$ cat config.mk
export PLATFORM = ihp-sg13g2
export DESIGN_NAME = uart_relay_fifo
export DESIGN_NICKNAME = d
export VERILOG_FILES = /design/src/rtl/uart_relay_fifo.sv
export SDC_FILE = /design/constraint.sdc
export NUM_CORES = 1
export LEC_CHECK = 0
export BUFFER_PORTS_ARGS = -buffer_cell sg13g2_buf_2
export CAP_MARGIN = 20
export CORE_UTILIZATION = 50
export DETAILED_ROUTE_END_ITERATION = 12
export PLACE_DENSITY_LB_ADDON = 0.15
export SYNTH_ARGS = -nofsm -noshare
export SYNTH_HDL_FRONTEND = slang
export SYNTH_SLANG_ARGS = --single-unit
export TNS_END_PERCENT = 1
$ cat constraint.sdc
create_clock -name clk -period 1.8 [get_ports clk]
set_input_delay 0.27 -clock clk [delete_from_list [all_inputs] [get_ports clk]]
set_output_delay 0.27 -clock clk [all_outputs]
set_load 0.01 [all_outputs]
$ cat src/rtl/uart_relay_fifo.sv
// UART relay: frames received on rx are buffered in a FIFO and re-sent on tx.
// One clock domain; rx is synchronised, tx is driven from a register.
module uart_relay_fifo #(
    parameter int CLK_FREQ   = 50_000_000,
    parameter int BAUD       = 115_200,
    parameter int DATA_BITS  = 8,
    parameter int FIFO_DEPTH = 16
) (
    input  logic                        clk,
    input  logic                        rst,
    input  logic                        rx,
    output logic                        tx,
    input  logic                        clr_flags,
    output logic                        overflow,
    output logic                        frame_err,
    output logic [$clog2(FIFO_DEPTH):0] fifo_count
);

    localparam int CLKS_PER_BIT = CLK_FREQ / BAUD;
    localparam int CW = $clog2(CLKS_PER_BIT);
    localparam int AW = $clog2(FIFO_DEPTH);
    localparam int BW = (DATA_BITS > 1) ? $clog2(DATA_BITS) : 1;

    localparam logic [CW-1:0] HALF_M1  = CW'(CLKS_PER_BIT / 2 - 1);
    localparam logic [CW-1:0] BIT_M1   = CW'(CLKS_PER_BIT - 1);
    localparam logic [CW-1:0] STOP_M1  = CW'(CLKS_PER_BIT - 2);
    localparam logic [BW-1:0] LAST_BIT = BW'(DATA_BITS - 1);
    localparam logic [AW:0]   FULL     = (AW + 1)'(FIFO_DEPTH);

    typedef enum logic [1:0] {R_IDLE, R_START, R_DATA, R_STOP} rx_state_t;
    typedef enum logic [1:0] {T_IDLE, T_START, T_DATA, T_STOP} tx_state_t;

    logic                 r_rx_meta, r_rx_sync, r_rx_prev;
    rx_state_t            r_rx_state, w_rx_state_d;
    logic [CW-1:0]        r_rx_cnt, w_rx_cnt_d;
    logic [BW-1:0]        r_rx_bit, w_rx_bit_d;
    logic [DATA_BITS-1:0] r_rx_shift, w_rx_shift_d;
    logic                 w_push, w_frame_bad;

    tx_state_t            r_tx_state, w_tx_state_d;
    logic [CW-1:0]        r_tx_cnt, w_tx_cnt_d;
    logic [BW-1:0]        r_tx_bit, w_tx_bit_d;
    logic [DATA_BITS-1:0] r_tx_shift, w_tx_shift_d;
    logic                 r_tx, w_tx_d, w_pop;

    logic [DATA_BITS-1:0] r_mem [FIFO_DEPTH];
    logic [AW-1:0]        r_wr_ptr, r_rd_ptr;
    logic [AW:0]          r_count;
    logic                 w_wr_en, w_drop;
    logic [DATA_BITS-1:0] w_rd_data;
    logic                 r_overflow, r_frame_err;

    // r_rx_prev turns the synchronised level into a falling-edge detect for start bits.
    always_ff @(posedge clk or posedge rst) begin
        if (rst) begin
            r_rx_meta <= 1'b1;
            r_rx_sync <= 1'b1;
            r_rx_prev <= 1'b1;
        end else begin
            r_rx_meta <= rx;
            r_rx_sync <= r_rx_meta;
            r_rx_prev <= r_rx_sync;
        end
    end

    always_comb begin
        w_rx_state_d = r_rx_state;
        w_rx_cnt_d   = r_rx_cnt;
        w_rx_bit_d   = r_rx_bit;
        w_rx_shift_d = r_rx_shift;
        w_push       = 1'b0;
        w_frame_bad  = 1'b0;
        case (r_rx_state)
            R_IDLE: begin
                w_rx_cnt_d = '0;
                w_rx_bit_d = '0;
                if (r_rx_prev && !r_rx_sync) w_rx_state_d = R_START;
            end
            R_START: begin
                if (r_rx_cnt == HALF_M1) begin
                    w_rx_cnt_d   = '0;
                    w_rx_state_d = r_rx_sync ? R_IDLE : R_DATA;
                end else begin
                    w_rx_cnt_d = r_rx_cnt + 1'b1;
                end
            end
            R_DATA: begin
                if (r_rx_cnt == BIT_M1) begin
                    w_rx_cnt_d   = '0;
                    w_rx_shift_d = {r_rx_sync, r_rx_shift[DATA_BITS-1:1]};
                    if (r_rx_bit == LAST_BIT) w_rx_state_d = R_STOP;
                    else                      w_rx_bit_d   = r_rx_bit + 1'b1;
                end else begin
                    w_rx_cnt_d = r_rx_cnt + 1'b1;
                end
            end
            R_STOP: begin
                if (r_rx_cnt == BIT_M1) begin
                    w_rx_cnt_d   = '0;
                    w_rx_state_d = R_IDLE;
                    w_push       = r_rx_sync;
                    w_frame_bad  = !r_rx_sync;
                end else begin
                    w_rx_cnt_d = r_rx_cnt + 1'b1;
                end
            end
            default: w_rx_state_d = R_IDLE;
        endcase
    end

    always_ff @(posedge clk or posedge rst) begin
        if (rst) begin
            r_rx_state <= R_IDLE;
            r_rx_cnt   <= '0;
            r_rx_bit   <= '0;
            r_rx_shift <= '0;
        end else begin
            r_rx_state <= w_rx_state_d;
            r_rx_cnt   <= w_rx_cnt_d;
            r_rx_bit   <= w_rx_bit_d;
            r_rx_shift <= w_rx_shift_d;
        end
    end

    // A pop in the same cycle frees the slot the full FIFO would otherwise lack.
    assign w_wr_en   = w_push && ((r_count != FULL) || w_pop);
    assign w_drop    = w_push && !w_wr_en;
    assign w_rd_data = r_mem[r_rd_ptr];

    always_ff @(posedge clk) begin
        if (w_wr_en) r_mem[r_wr_ptr] <= r_rx_shift;
    end

    always_ff @(posedge clk or posedge rst) begin
        if (rst) begin
            r_wr_ptr    <= '0;
            r_rd_ptr    <= '0;
            r_count     <= '0;
            r_overflow  <= 1'b0;
            r_frame_err <= 1'b0;
        end else begin
            if (w_wr_en) r_wr_ptr <= r_wr_ptr + 1'b1;
            if (w_pop)   r_rd_ptr <= r_rd_ptr + 1'b1;
            if (w_wr_en && !w_pop)      r_count <= r_count + 1'b1;
            else if (!w_wr_en && w_pop) r_count <= r_count - 1'b1;
            r_overflow  <= w_drop | (r_overflow & ~clr_flags);
            r_frame_err <= w_frame_bad | (r_frame_err & ~clr_flags);
        end
    end

    // T_STOP is one cycle short; the T_IDLE cycle completes the stop bit.
    always_comb begin
        w_tx_state_d = r_tx_state;
        w_tx_cnt_d   = r_tx_cnt;
        w_tx_bit_d   = r_tx_bit;
        w_tx_shift_d = r_tx_shift;
        w_pop        = 1'b0;
        w_tx_d       = 1'b1;
        case (r_tx_state)
            T_IDLE: begin
                w_tx_cnt_d = '0;
                w_tx_bit_d = '0;
                if (r_count != '0) begin
                    w_pop        = 1'b1;
                    w_tx_shift_d = w_rd_data;
                    w_tx_state_d = T_START;
                end
            end
            T_START: begin
                w_tx_d = 1'b0;
                if (r_tx_cnt == BIT_M1) begin
                    w_tx_cnt_d   = '0;
                    w_tx_state_d = T_DATA;
                end else begin
                    w_tx_cnt_d = r_tx_cnt + 1'b1;
                end
            end
            T_DATA: begin
                w_tx_d = r_tx_shift[0];
                if (r_tx_cnt == BIT_M1) begin
                    w_tx_cnt_d   = '0;
                    w_tx_shift_d = r_tx_shift >> 1;
                    if (r_tx_bit == LAST_BIT) w_tx_state_d = T_STOP;
                    else                      w_tx_bit_d   = r_tx_bit + 1'b1;
                end else begin
                    w_tx_cnt_d = r_tx_cnt + 1'b1;
                end
            end
            T_STOP: begin
                if (r_tx_cnt == STOP_M1) begin
                    w_tx_cnt_d   = '0;
                    w_tx_state_d = T_IDLE;
                end else begin
                    w_tx_cnt_d = r_tx_cnt + 1'b1;
                end
            end
            default: w_tx_state_d = T_IDLE;
        endcase
    end

    always_ff @(posedge clk or posedge rst) begin
        if (rst) begin
            r_tx_state <= T_IDLE;
            r_tx_cnt   <= '0;
            r_tx_bit   <= '0;
            r_tx_shift <= '0;
            r_tx       <= 1'b1;
        end else begin
            r_tx_state <= w_tx_state_d;
            r_tx_cnt   <= w_tx_cnt_d;
            r_tx_bit   <= w_tx_bit_d;
            r_tx_shift <= w_tx_shift_d;
            r_tx       <= w_tx_d;
        end
    end

    assign tx         = r_tx;
    assign overflow   = r_overflow;
    assign frame_err  = r_frame_err;
    assign fifo_count = r_count;

endmodule

==> out/qor.csv, run 1 <==
stage;metric;value;unit
timing;finalHoldViolations;0;
critical_path;critPathTopFamily;simple AND/OR/NAND/NOR gates;
critical_path;cp.arrival;1.90;ns
timing;min_period_over_period;92.0;%
min_path;min_to;frame_err$_DFF_PP0_;
die;rows;47;
die;io_pins;12;
yosys;synth_flop_cell;dfrbpq_1;
timing;min_period;1.66;ns
critical_path;worstPathMaxFanout;8;
global_route;grt_pass1_wl;41200;um
critical_path;cpPeakStageDelay;0.25;ns
power;sw_frac_of_total;14.7;%
timing;drv_fanout;1;
die;die_w;218;um
global_route;grt_util_all_layers;7.54;%
power;p_int;8550;uW
min_path;hold_path_startpoint;clr_flags;
power;comb_power_share;2.5;%
final_layout;area_delta_synth_final;14.3;%
drt;dr.pass1.iters;4;
drt;drt_iter0_markers;206;
yosys;ys_seq_area_share;56.2;%
clock_network;cts.sinks;191;
global_route;grt_max_degree;17;
min_path;hold_path.class;in -> reg;
yosys;ys_types;36;
critical_path;ff2ff_setup_slack;0.14;ns
critical_path;critPathKind;reg -> reg;
critical_path;r2r-start;r_rx_cnt[3]$_DFF_PP0_;
timing;rsz0062_at_grt;no;
clock_network;clkTransAtPathRegs;0.03;ns
yosys;postSynthRegisterBits;191;
timing;tightest_slew;0.338;ns
critical_path;cp_slowest_cell;nor4_2;
critical_path;timing.rr.end;r_mem[3][7]$_DFFE_PP_;
drt;drc;0;
drt;routed_wl;26200;um
global_route;grt_overflow;0;
critical_path;end_kind;register;
final_layout;antenna_cells;0;
power;power.share.clock;39.0;%
power;p_per_area;526;nW/um2
clock_network;tritoncts;done;
min_path;worstHoldPathCells;2;
power;vdd_drop_max;12200;uV
power;p_sw;1470;uW
timing;finClkSkew;0.00758;ns
power;pwr-share-seq;58.5;%
die;coreArea;32300;um2
final_layout;fin_util;58.9;%
critical_path;ff2ff_path_depth;7;
timing;holdWs;0.0549;ns
clock_network;clockBufferDepth;3;
global_route;grt_antenna_before_repair;0;
critical_path;worst_setup_path_start_kind;register;
drt;wire_per_inst;29.6;um
drt;antenna_left;0;
place;io_buffers;11;
timing;fmax;604;MHz
timing;slew_viol_final;0;
timing;fin_setup_tns;0;ns
status;violations;fanout limit;
yosys;synth_cells;696;
clock_network;cts_root_buf;buf_8;
clock_network;insertion_delay;0.37;ns
clock_network;htreeDepth;5;
status;status;finished, violations left;
final_layout;drive_gt1_share;10.7;%
timing;relSlewSlack;86.5;%
final_layout;nNetsFinal;892;
timing;setup_viol;0;
run;drv_cap;0;
yosys;yosysWarnings;1;
die;die_h;218;um
drt;vias;5585;
critical_path;path_cells;nand2b_2 > nor4_2 > buf_1 > nand2_2 > nor4_1 > buf_2 > mux2_1;
drt;viasPerCell;6.30;
place;dp_hpwl;18700;um
die;die-area;47300;um2
place;gp_congestion;0.456;
power;power.leakage;0.950;uW
global_route;grt_pass1_vias;6037;
die;nWellTaps;0;
clock_network;cts-buffers-inserted;49;
yosys;synth.avg_cell_area;23.9;um2
critical_path;required;2.05;ns
final_layout;fillers;1591;
die;start_util;51.5;%
yosys;netlist_area;16700;um2
critical_path;cp_num_buf_inv;2;
==> timing repair <==
action,in CTS,in global routing
hold buffers,1,0
resized for setup,0,2
endpoints found under the hold margin,1,0
setup buffers,0,0
endpoints found under the setup margin,0,16
==> worst register-to-register path: stages, from the launching register on <==
cell and delay (ns):
dfrbpq_1 0.21, nand2b_2 0.13, nor4_2 0.25, buf_1 0.22, nand2_2 0.13, nor4_1 0.17, buf_2 0.22, mux2_1 0.20
==> how the worst max path moves through the flow <==
| stage | startpoint | cells after the start | end | slack (ns) |
|---|---|---|---|---|
| finish | r_rx_cnt[3]$_DFF_PP0_ | 7 | r_mem[3][7]$_DFFE_PP_ | 0.14 |
| floorplan | rst | 1 | fifo_count[0]$_DFFE_PP0P_ | 0.22 |
| CTS | fifo_count[1]$_DFFE_PP0P_ | 6 | r_mem[11][6]$_DFFE_PP_ | 0.08 |
| detailed placement | fifo_count[1]$_DFFE_PP0P_ | 6 | r_mem[11][6]$_DFFE_PP_ | 0.11 |
| global route | r_rx_cnt[1]$_DFF_PP0_ | 7 | r_mem[3][7]$_DFFE_PP_ | 0.009 |
| global placement | fifo_count[1]$_DFFE_PP0P_ | 6 | r_mem[13][2]$_DFFE_PP_ | 0.15 |
==> synth_stat cells (7+ instances only) <==
library cell | count | area (um2)
nor2b_1 | 7 | 63.5
nor2_1 | 40 | 290
mux2_1 | 161 | 2920
a21oi_1 | 10 | 90.7
nand2b_1 | 7 | 63.5
buf_4 | 18 | 261
buf_2 | 13 | 118
nand2_1 | 23 | 167
xnor2_1 | 13 | 189
nand3_1 | 15 | 136
inv_1 | 16 | 87.1
o21ai_1 | 26 | 236
dfrbpq_1 | 191 | 9360
nand4_1 | 17 | 185
buf_1 | 34 | 247
mux4_1 | 31 | 1180
xor2_1 | 14 | 203
==> cell usage in the layout (no fill, tap or decap), types with 13 or more instances in the layout <==
| master | n |
|---|---|
| buf_1 | 50 |
| buf_16 | 16 |
| buf_2 | 28 |
| buf_8 | 36 |
| dfrbpq_1 | 191 |
| inv_1 | 17 |
| mux2_1 | 161 |
| mux4_1 | 31 |
| nand2_1 | 23 |
| nand3_1 | 15 |
| nand4_1 | 17 |
| nor2_1 | 40 |
| o21ai_1 | 26 |
| tiehi | 128 |
| xnor2_1 | 13 |
| xor2_1 | 14 |
==> cell families after synthesis <==
family / after synthesis / synth area share, %
AND/OR/NAND/NOR: 148 / 8.51
flip-flops: 191 / 56.2
buffers and inverters: 88 / 5.40
AO/OA/AOI/OAI: 49 / 2.91
XOR/XNOR: 27 / 2.35
multiplexers: 192 / 24.6
other: 1 / 0.0436
==> metrics by stage <==
stage / total power, uW / setup WS, ns / cell area, um2 / instances
floorplan: 6150 / 0.218 / 17600 / 823
global placement: 6150 / 0.150 / 17500 / 836
detailed placement: 6160 / 0.106 / 17500 / 836
CTS: 10100 / 0.0846 / 19000 / 887
global route: 10300 / 0.00860 / 19000 / 887
finish: 10000 / 0.144 / 19000 / 887
==> flip-flops by register name, summed over array words and instances (netlist names) <==
name and cells:
r_rx_bit 3, r_tx_state 2, r_tx_bit 3, r_rx_cnt 9, r_rx_sync 1, r_rd_ptr 4, r_wr_ptr 4, tx 1
r_tx_cnt 9, frame_err 1, r_rx_state 2, r_rx_prev 1, r_rx_shift 8, r_tx_shift 8, r_mem 128, r_rx_meta 1
fifo_count 5, overflow 1
==> power groups by stage <==
stage / combinational (uW) / sequential (uW) / clock (uW)
6_report: 249 / 5870 / 3910
5_1_grt: 283 / 5870 / 4150
4_1_cts: 243 / 5870 / 3960
3_5_place_dp: 239 / 5920 / 0
3_3_place_gp: 238 / 5910 / 0
2_1_floorplan: 251 / 5900 / 0
==> layer usage <==
layer	global-route usage (%)	up-vias	routed length, um
Metal2	18.6	2586	14000
Metal3	12.2	94	11700
Metal5	0	-	4
Metal1	-	2903	-
Metal4	0.0465	2	473
==> cell type report <==
| type | count | area [um2] | area share, % |
|---|---|---|---|
| inverter | 16 | 87.1 | 0.457 |
| timing repair buffer | 86 | 762 | 4.00 |
| clock inverter | 1 | 5.44 | 0.0286 |
| sequential | 191 | 9360 | 49.1 |
| tie | 128 | 929 | 4.88 |
| clock buffer | 49 | 1500 | 7.90 |
| multi-input combinational | 416 | 6400 | 33.6 |
Power figures use the tool's default switching activity.
==> run 2, diff against run 1 <==
--- a/config.mk
+++ b/config.mk
@@ -7,7 +7,7 @@
 export LEC_CHECK = 0
 export BUFFER_PORTS_ARGS = -buffer_cell sg13g2_buf_2
 export CAP_MARGIN = 20
-export CORE_UTILIZATION = 50
+export CORE_UTILIZATION = 35
 export DETAILED_ROUTE_END_ITERATION = 12
 export PLACE_DENSITY_LB_ADDON = 0.15
 export SYNTH_ARGS = -nofsm -noshare
==> run 2 against run 1 <==
Compared with the run above:
- the run still ends with fanout limit unresolved
- non-clock buffer count is 5 higher
- clock skew fell by 0.00077 ns
- register-to-register slack barely moved
- final cell count rose by 0.56%
- combinational power is 3% higher
- critical path type unchanged
- largest power group unchanged
- highest routed layer is now Metal4
==> out/qor.csv, run 2 (synthesis gave the netlist of run 1 again) <==
stage;metric;value;unit
clock_network;cts_root_buf;buf_8;
min_path;hold_path.class;in -> reg;
critical_path;critPathTopFamily;simple AND/OR/NAND/NOR gates;
drt;wire_per_inst;31.9;um
global_route;grt_antenna_before_repair;0;
final_layout;antenna_cells;0;
timing;min_period;1.65;ns
die;io_pins;12;
power;pwr-share-seq;58.3;%
timing;fmax;604;MHz
timing;slew_viol_final;0;
timing;tightest_slew;0.354;ns
timing;finClkSkew;0.00681;ns
power;p_per_area;527;nW/um2
critical_path;critPathKind;reg -> reg;
clock_network;clockBufferDepth;3;
clock_network;insertion_delay;0.38;ns
place;dp_hpwl;20200;um
run;drv_cap;0;
drt;drt_iter0_markers;192;
place;gp_congestion;0.450;
timing;fin_setup_tns;0;ns
clock_network;cts.sinks;191;
power;comb_power_share;2.5;%
place;io_buffers;11;
timing;finalHoldViolations;0;
power;p_int;8560;uW
power;p_total;10100;uW
global_route;grt_overflow;0;
final_layout;top_regs;r_mem x128, r_rx_cnt x9, r_tx_cnt x9;
power;power.share.clock;39.1;%
critical_path;cp_num_buf_inv;3;
die;die_h;253;um
critical_path;cp.arrival;1.91;ns
critical_path;cpPeakStageDelay;0.31;ns
drt;antenna_left;0;
drt;viasPerCell;6.21;
global_route;grt_util_all_layers;5.97;%
die;die-area;64100;um2
clock_network;cts-buffers-inserted;49;
final_layout;layout_common_cells;dfrbpq_1 (191), mux2_1 (161), tiehi (128);
die;die_w;253;um
global_route;grt_max_degree;17;
timing;min_period_over_period;91.9;%
power;sw_frac_of_total;14.9;%
status;violations;fanout limit;
drt;drc;0;
clock_network;clkTransAtPathRegs;0.03;ns
power;power.leakage;1.84;uW
critical_path;cpMostUsedCell;buf_1;
status;status;finished, violations left;
final_layout;final_common_cell;dfrbpq_1;
final_layout;fillers;2774;
critical_path;end_kind;register;
critical_path;required;2.05;ns
power;vdd_drop_max;12600;uV
clock_network;tritoncts;done;
timing;holdWs;0.0478;ns
die;coreArea;46800;um2
die;rows;57;
final_layout;regMostFlops;r_mem;
global_route;grt_pass1_wl;43700;um
critical_path;worst_setup_path_start_kind;register;
final_layout;area_delta_synth_final;14.4;%
global_route;grt_pass1_vias;6061;
power;p_sw;1500;uW
timing;rsz0062_at_grt;no;
final_layout;nNetsFinal;897;
final_layout;largest_reg_flops;128;
timing;drv_fanout;1;
final_layout;drive_gt1_share;10.7;%
drt;routed_wl;28400;um
critical_path;cp_slowest_cell;or3_2;
drt;vias;5543;
critical_path;path_cells;nand3b_1 > nor4_2 > buf_2 > nand3_1 > buf_1 > buf_1 > or3_2 > mux2_1;
drt;dr.pass1.iters;4;
critical_path;worstPathMaxFanout;8;
die;nWellTaps;0;
clock_network;htreeDepth;5;
die;start_util;35.6;%
timing;setup_viol;0;
timing;relSlewSlack;85.9;%
==> run 2: cell count changes in the layout (fill, tap and decap cells not counted) <==
cell / delta
buf_2: +1
buf_1: +5
buf_8: -1
==> run 2: final timing paths <==
kind / from / end / slack [ns] / cells past startpoint
min reg2reg: r_rx_meta$_DFF_PP1_ / r_rx_sync$_DFF_PP1_ / 0.20 / 0
min: clr_flags / frame_err$_DFF_PP0_ / 0.05 / 2
max in group asynchronous: rst / r_rx_shift[7]$_DFFE_PP0P_ / 1.09 / 4
max: r_rx_cnt[6]$_DFF_PP0_ / r_mem[13][5]$_DFFE_PP_ / 0.15 / 8
max reg2reg: r_rx_cnt[6]$_DFF_PP0_ / r_mem[13][5]$_DFFE_PP_ / 0.15 / 8
min in group asynchronous: rst / fifo_count[1]$_DFFE_PP0P_ / 0.38 / 2
==> run 2: through the flow <==
step	util, %	instance area, um2	std cells	setup slack [ns]
after floorplan	-	17600	823	0.218
after global placement	37.4	17500	840	0.0736
after detailed placement	37.4	17500	840	0.0494
after CTS	40.6	19000	891	0.0265
after global routing	40.7	19100	892	0.00614
final	40.7	19100	892	0.145
==> run 2: repair_timing <==
action / in CTS / in global routing
setup buffers: 0 / 1
hold buffers: 1 / 0
gates resized for setup: 0 / 5
hold endpoints to repair: 1 / 0
endpoints found under the setup margin: 0 / 43
==> run 2: cell type report <==
cell class,instances,area (um2),area share (%)
multi-input combinational,416,6400,33.6
clock inverter,1,5.44,0.0285
timing repair buffer,91,784,4.11
sequential,191,9360,49.1
inverter,16,87.1,0.457
clock buffer,49,1500,7.89
tie,128,929,4.87
==> run 2: power groups by stage <==
stage,Clock [uW],Combinational (uW),Sequential (uW)
2_1_floorplan,0,251,5900
3_3_place_gp,0,253,5910
3_5_place_dp,0,253,5920
4_1_cts,3990,258,5860
5_1_grt,4180,291,5870
6_report,3930,256,5870
==> run 2: layer usage <==
metal | track usage, % | routed length [um] | vias up | share of wire (%)
Metal3 | 9.82 | 13000 | 67 | 46
Metal4 | 0.0337 | 280 | 0 | 0.98
Metal1 | - | - | 2924 | -
Metal5 | 0 | 0 | - | 0
Metal2 | 14.5 | 15200 | 2552 | 53
==> run 3, diff against run 2 <==
--- a/config.mk
+++ b/config.mk
@@ -10,6 +10,7 @@
 export CORE_UTILIZATION = 35
 export DETAILED_ROUTE_END_ITERATION = 12
 export PLACE_DENSITY_LB_ADDON = 0.15
+export SETUP_SLACK_MARGIN = 0.5
 export SYNTH_ARGS = -nofsm -noshare
 export SYNTH_HDL_FRONTEND = slang
 export SYNTH_SLANG_ARGS = --single-unit
==> run 3 against run 2 <==
Compared with the run above:
- the run still ends with fanout limit unresolved
- sequential power is essentially flat
- sequential share of layout area shrank 0.48 points
- combinational power is essentially flat
- clock-buffer cell count is the same
- critical path type unchanged
- largest power group unchanged
==> out/qor.csv, run 3 (synthesis gave the netlist of run 1 again) <==
stage;metric;value;unit
status;status;finished, violations left;
status;violations;fanout limit;
critical_path;worst_setup_path_start_kind;register;
critical_path;required;2.05;ns
timing;slew_viol_final;0;
die;coreArea;46800;um2
final_layout;regMostFlops;r_mem;
die;start_util;35.6;%
die;die_h;253;um
timing;min_period;1.45;ns
final_layout;layout_common_cells;dfrbpq_1 (185), mux2_1 (161), tiehi (128);
global_route;use_metal4;0.155;%
drt;metal3_length;13000;um
place;gp_congestion;0.448;
critical_path;critPathKind;reg -> reg;
timing;rsz0062_at_grt;yes;
final_layout;fillers;2730;
final_layout;fin_util;41.1;%
clock_network;cts.sinks;191;
critical_path;cp_num_buf_inv;4;
global_route;grt_busiest_layer;Metal2;
global_route;metal2_usage;14.6;%
die;nWellTaps;0;
final_layout;nNetsFinal;903;
global_route;grt_pass1_vias;6088;
critical_path;cp.arrival;1.70;ns
power;vdd_drop_max;6600;uV
clock_network;clkTransAtPathRegs;0.03;ns
timing;relSlewSlack;88.2;%
place;placed_cells;836;
final_layout;antenna_cells;0;
drt;drc;0;
clock_network;cts-buffers-inserted;49;
final_layout;area_delta_synth_final;15.7;%
run;drv_cap;0;
min_path;hold_path.class;in -> reg;
timing;finClkSkew;0.00957;ns
place;io_buffers;11;
drt;dr.pass1.iters;4;
place;dp_hpwl;20500;um
global_route;grt_overflow;0;
power;p_total;10100;uW
drt;wl_metal2;15200;um
final_layout;top_regs;r_mem x128, r_rx_cnt x9, r_tx_cnt x9;
drt;dr_wl_metal4;717;um
final_layout;multi_input_area;6410;um2
drt;drt_iter0_markers;185;
clock_network;insertion_delay;0.37;ns
critical_path;critPathTopFamily;buffers and inverters;
timing;fmax;688;MHz
min_path;min_to;frame_err$_DFF_PP0_;
timing;holdWs;0.0489;ns
timing;setup_viol;0;
critical_path;timing.rr.end;r_mem[15][2]$_DFFE_PP_;
die;io_pins;12;
critical_path;worstPathMaxFanout;8;
global_route;grt_pass1_wl;44300;um
die;die_w;253;um
final_layout;seqCellArea;9370;um2
global_route;grt_util_metal3;9.78;%
critical_path;end_kind;register;
critical_path;cpMostUsedCell;buf_4;
drt;viasPerCell;6.30;
drt;wire_per_inst;32.2;um
timing;drv_fanout;1;
timing;finalHoldViolations;0;
clock_network;clockBufferDepth;3;
critical_path;r2r-start;r_rx_cnt[6]$_DFF_PP0_;
timing;tightest_slew;0.297;ns
power;p_per_area;522;nW/um2
timing;fin_setup_tns;0;ns
global_route;grt_antenna_before_repair;0;
critical_path;ff2ff_setup_slack;0.35;ns
timing;min_period_over_period;80.7;%
critical_path;ff2ff_path_depth;9;
final_layout;final_common_cell;dfrbpq_1;
critical_path;cp_slowest_cell;dfrbpq_2;
critical_path;cpPeakStageDelay;0.18;ns
die;die-area;64100;um2
critical_path;path_cells;nand3b_1 > nor4_2 > buf_2 > nand3_1 > buf_4 > buf_8 > nor3_1 > buf_4 > mux2_1;
final_layout;drive_gt1_share;12.6;%
min_path;worstHoldPathCells;2;
die;rows;57;
clock_network;cts_root_buf;buf_8;
final_layout;largest_reg_flops;128;
final_layout;finalNonFillerCells;898;
global_route;grt_util_all_layers;6.02;%
drt;routed_wl;28900;um
clock_network;htreeDepth;5;
drt;vias;5657;
clock_network;tritoncts;done;
min_path;hold_path_startpoint;clr_flags;
power;power.leakage;1.85;uW
global_route;grt_max_degree;17;
drt;antenna_left;0;
[run 3: changes by cell type in the layout (fill, tap and decap cells not counted)]
cell | before | now
buf_1 | 55 | 52
nor4_2 | 6 | 7
buf_8 | 35 | 39
dfrbpq_1 | 191 | 185
buf_4 | 4 | 17
inv_1 | 17 | 16
and3_2 | 0 | 1
inv_2 | 0 | 1
buf_2 | 29 | 21
and3_1 | 4 | 3
dfrbpq_2 | 0 | 6
nor4_1 | 3 | 2
[run 3: what timing repair did]
action,4_1_cts,5_1_grt
resized for setup,25,4
hold buffers,1,0
pin swaps,5,2
endpoints found under the hold margin,1,0
setup buffers,10,1
endpoints found under the setup margin,152,158
[run 3: final cells by class]
cell class,instances,area share (%)
clock buffers,49,7.80
repair buffers,97,5.04
flip-flops and latches,191,48.6
inverters,16,0.461
tie cells,128,4.82
clock inverters,1,0.0282
multi-input cells,416,33.3
[run 3: power by group]
group / switching [uW] / internal, uW / total [uW]
registers: 40.7 / 5830 / 5870
clock network: 1290 / 2640 / 3930
logic: 162 / 92.2 / 255
[run 3: worst max-delay path by stage]
stage,from,endpoint,cells after the start
6_report,r_rx_cnt[6]$_DFF_PP0_,r_mem[15][2]$_DFFE_PP_,9
5_1_grt,r_rx_cnt[6]$_DFF_PP0_,r_mem[15][2]$_DFFE_PP_,9
4_1_cts,r_rx_cnt[6]$_DFF_PP0_,r_mem[11][1]$_DFFE_PP_,8
3_5_place_dp,r_rx_cnt[1]$_DFF_PP0_,r_mem[13][7]$_DFFE_PP_,7
3_3_place_gp,r_rx_cnt[3]$_DFF_PP0_,r_mem[13][6]$_DFFE_PP_,7
2_1_floorplan,r_tx_state[1]$_DFFE_PP0P_,r_mem[6][1]$_DFFE_PP_,10
[run 3: worst reg2reg max path: stages, from the launching register on]
cell and delay (ns):
dfrbpq_2 0.18, nand3b_1 0.12, nor4_2 0.15, buf_2 0.13, nand3_1 0.09, buf_4 0.13, buf_8 0.08, nor3_1 0.11
buf_4 0.17, mux2_1 0.18
[run 3: per-layer routing]
metal   vias up  part of all wire, %
Metal5        -                0.028
Metal2     2636                   52
Metal4        4                  2.5
Metal3       84                   45
Metal1     2933                    -
[run 3: metrics by stage]
step | worst slack [ns] | area, um2
floorplan | 0.442 | 17600
global placement | 0.157 | 17500
detailed placement | 0.104 | 17500
CTS | 0.323 | 19200
global route | 0.216 | 19300
finish | 0.347 | 19300
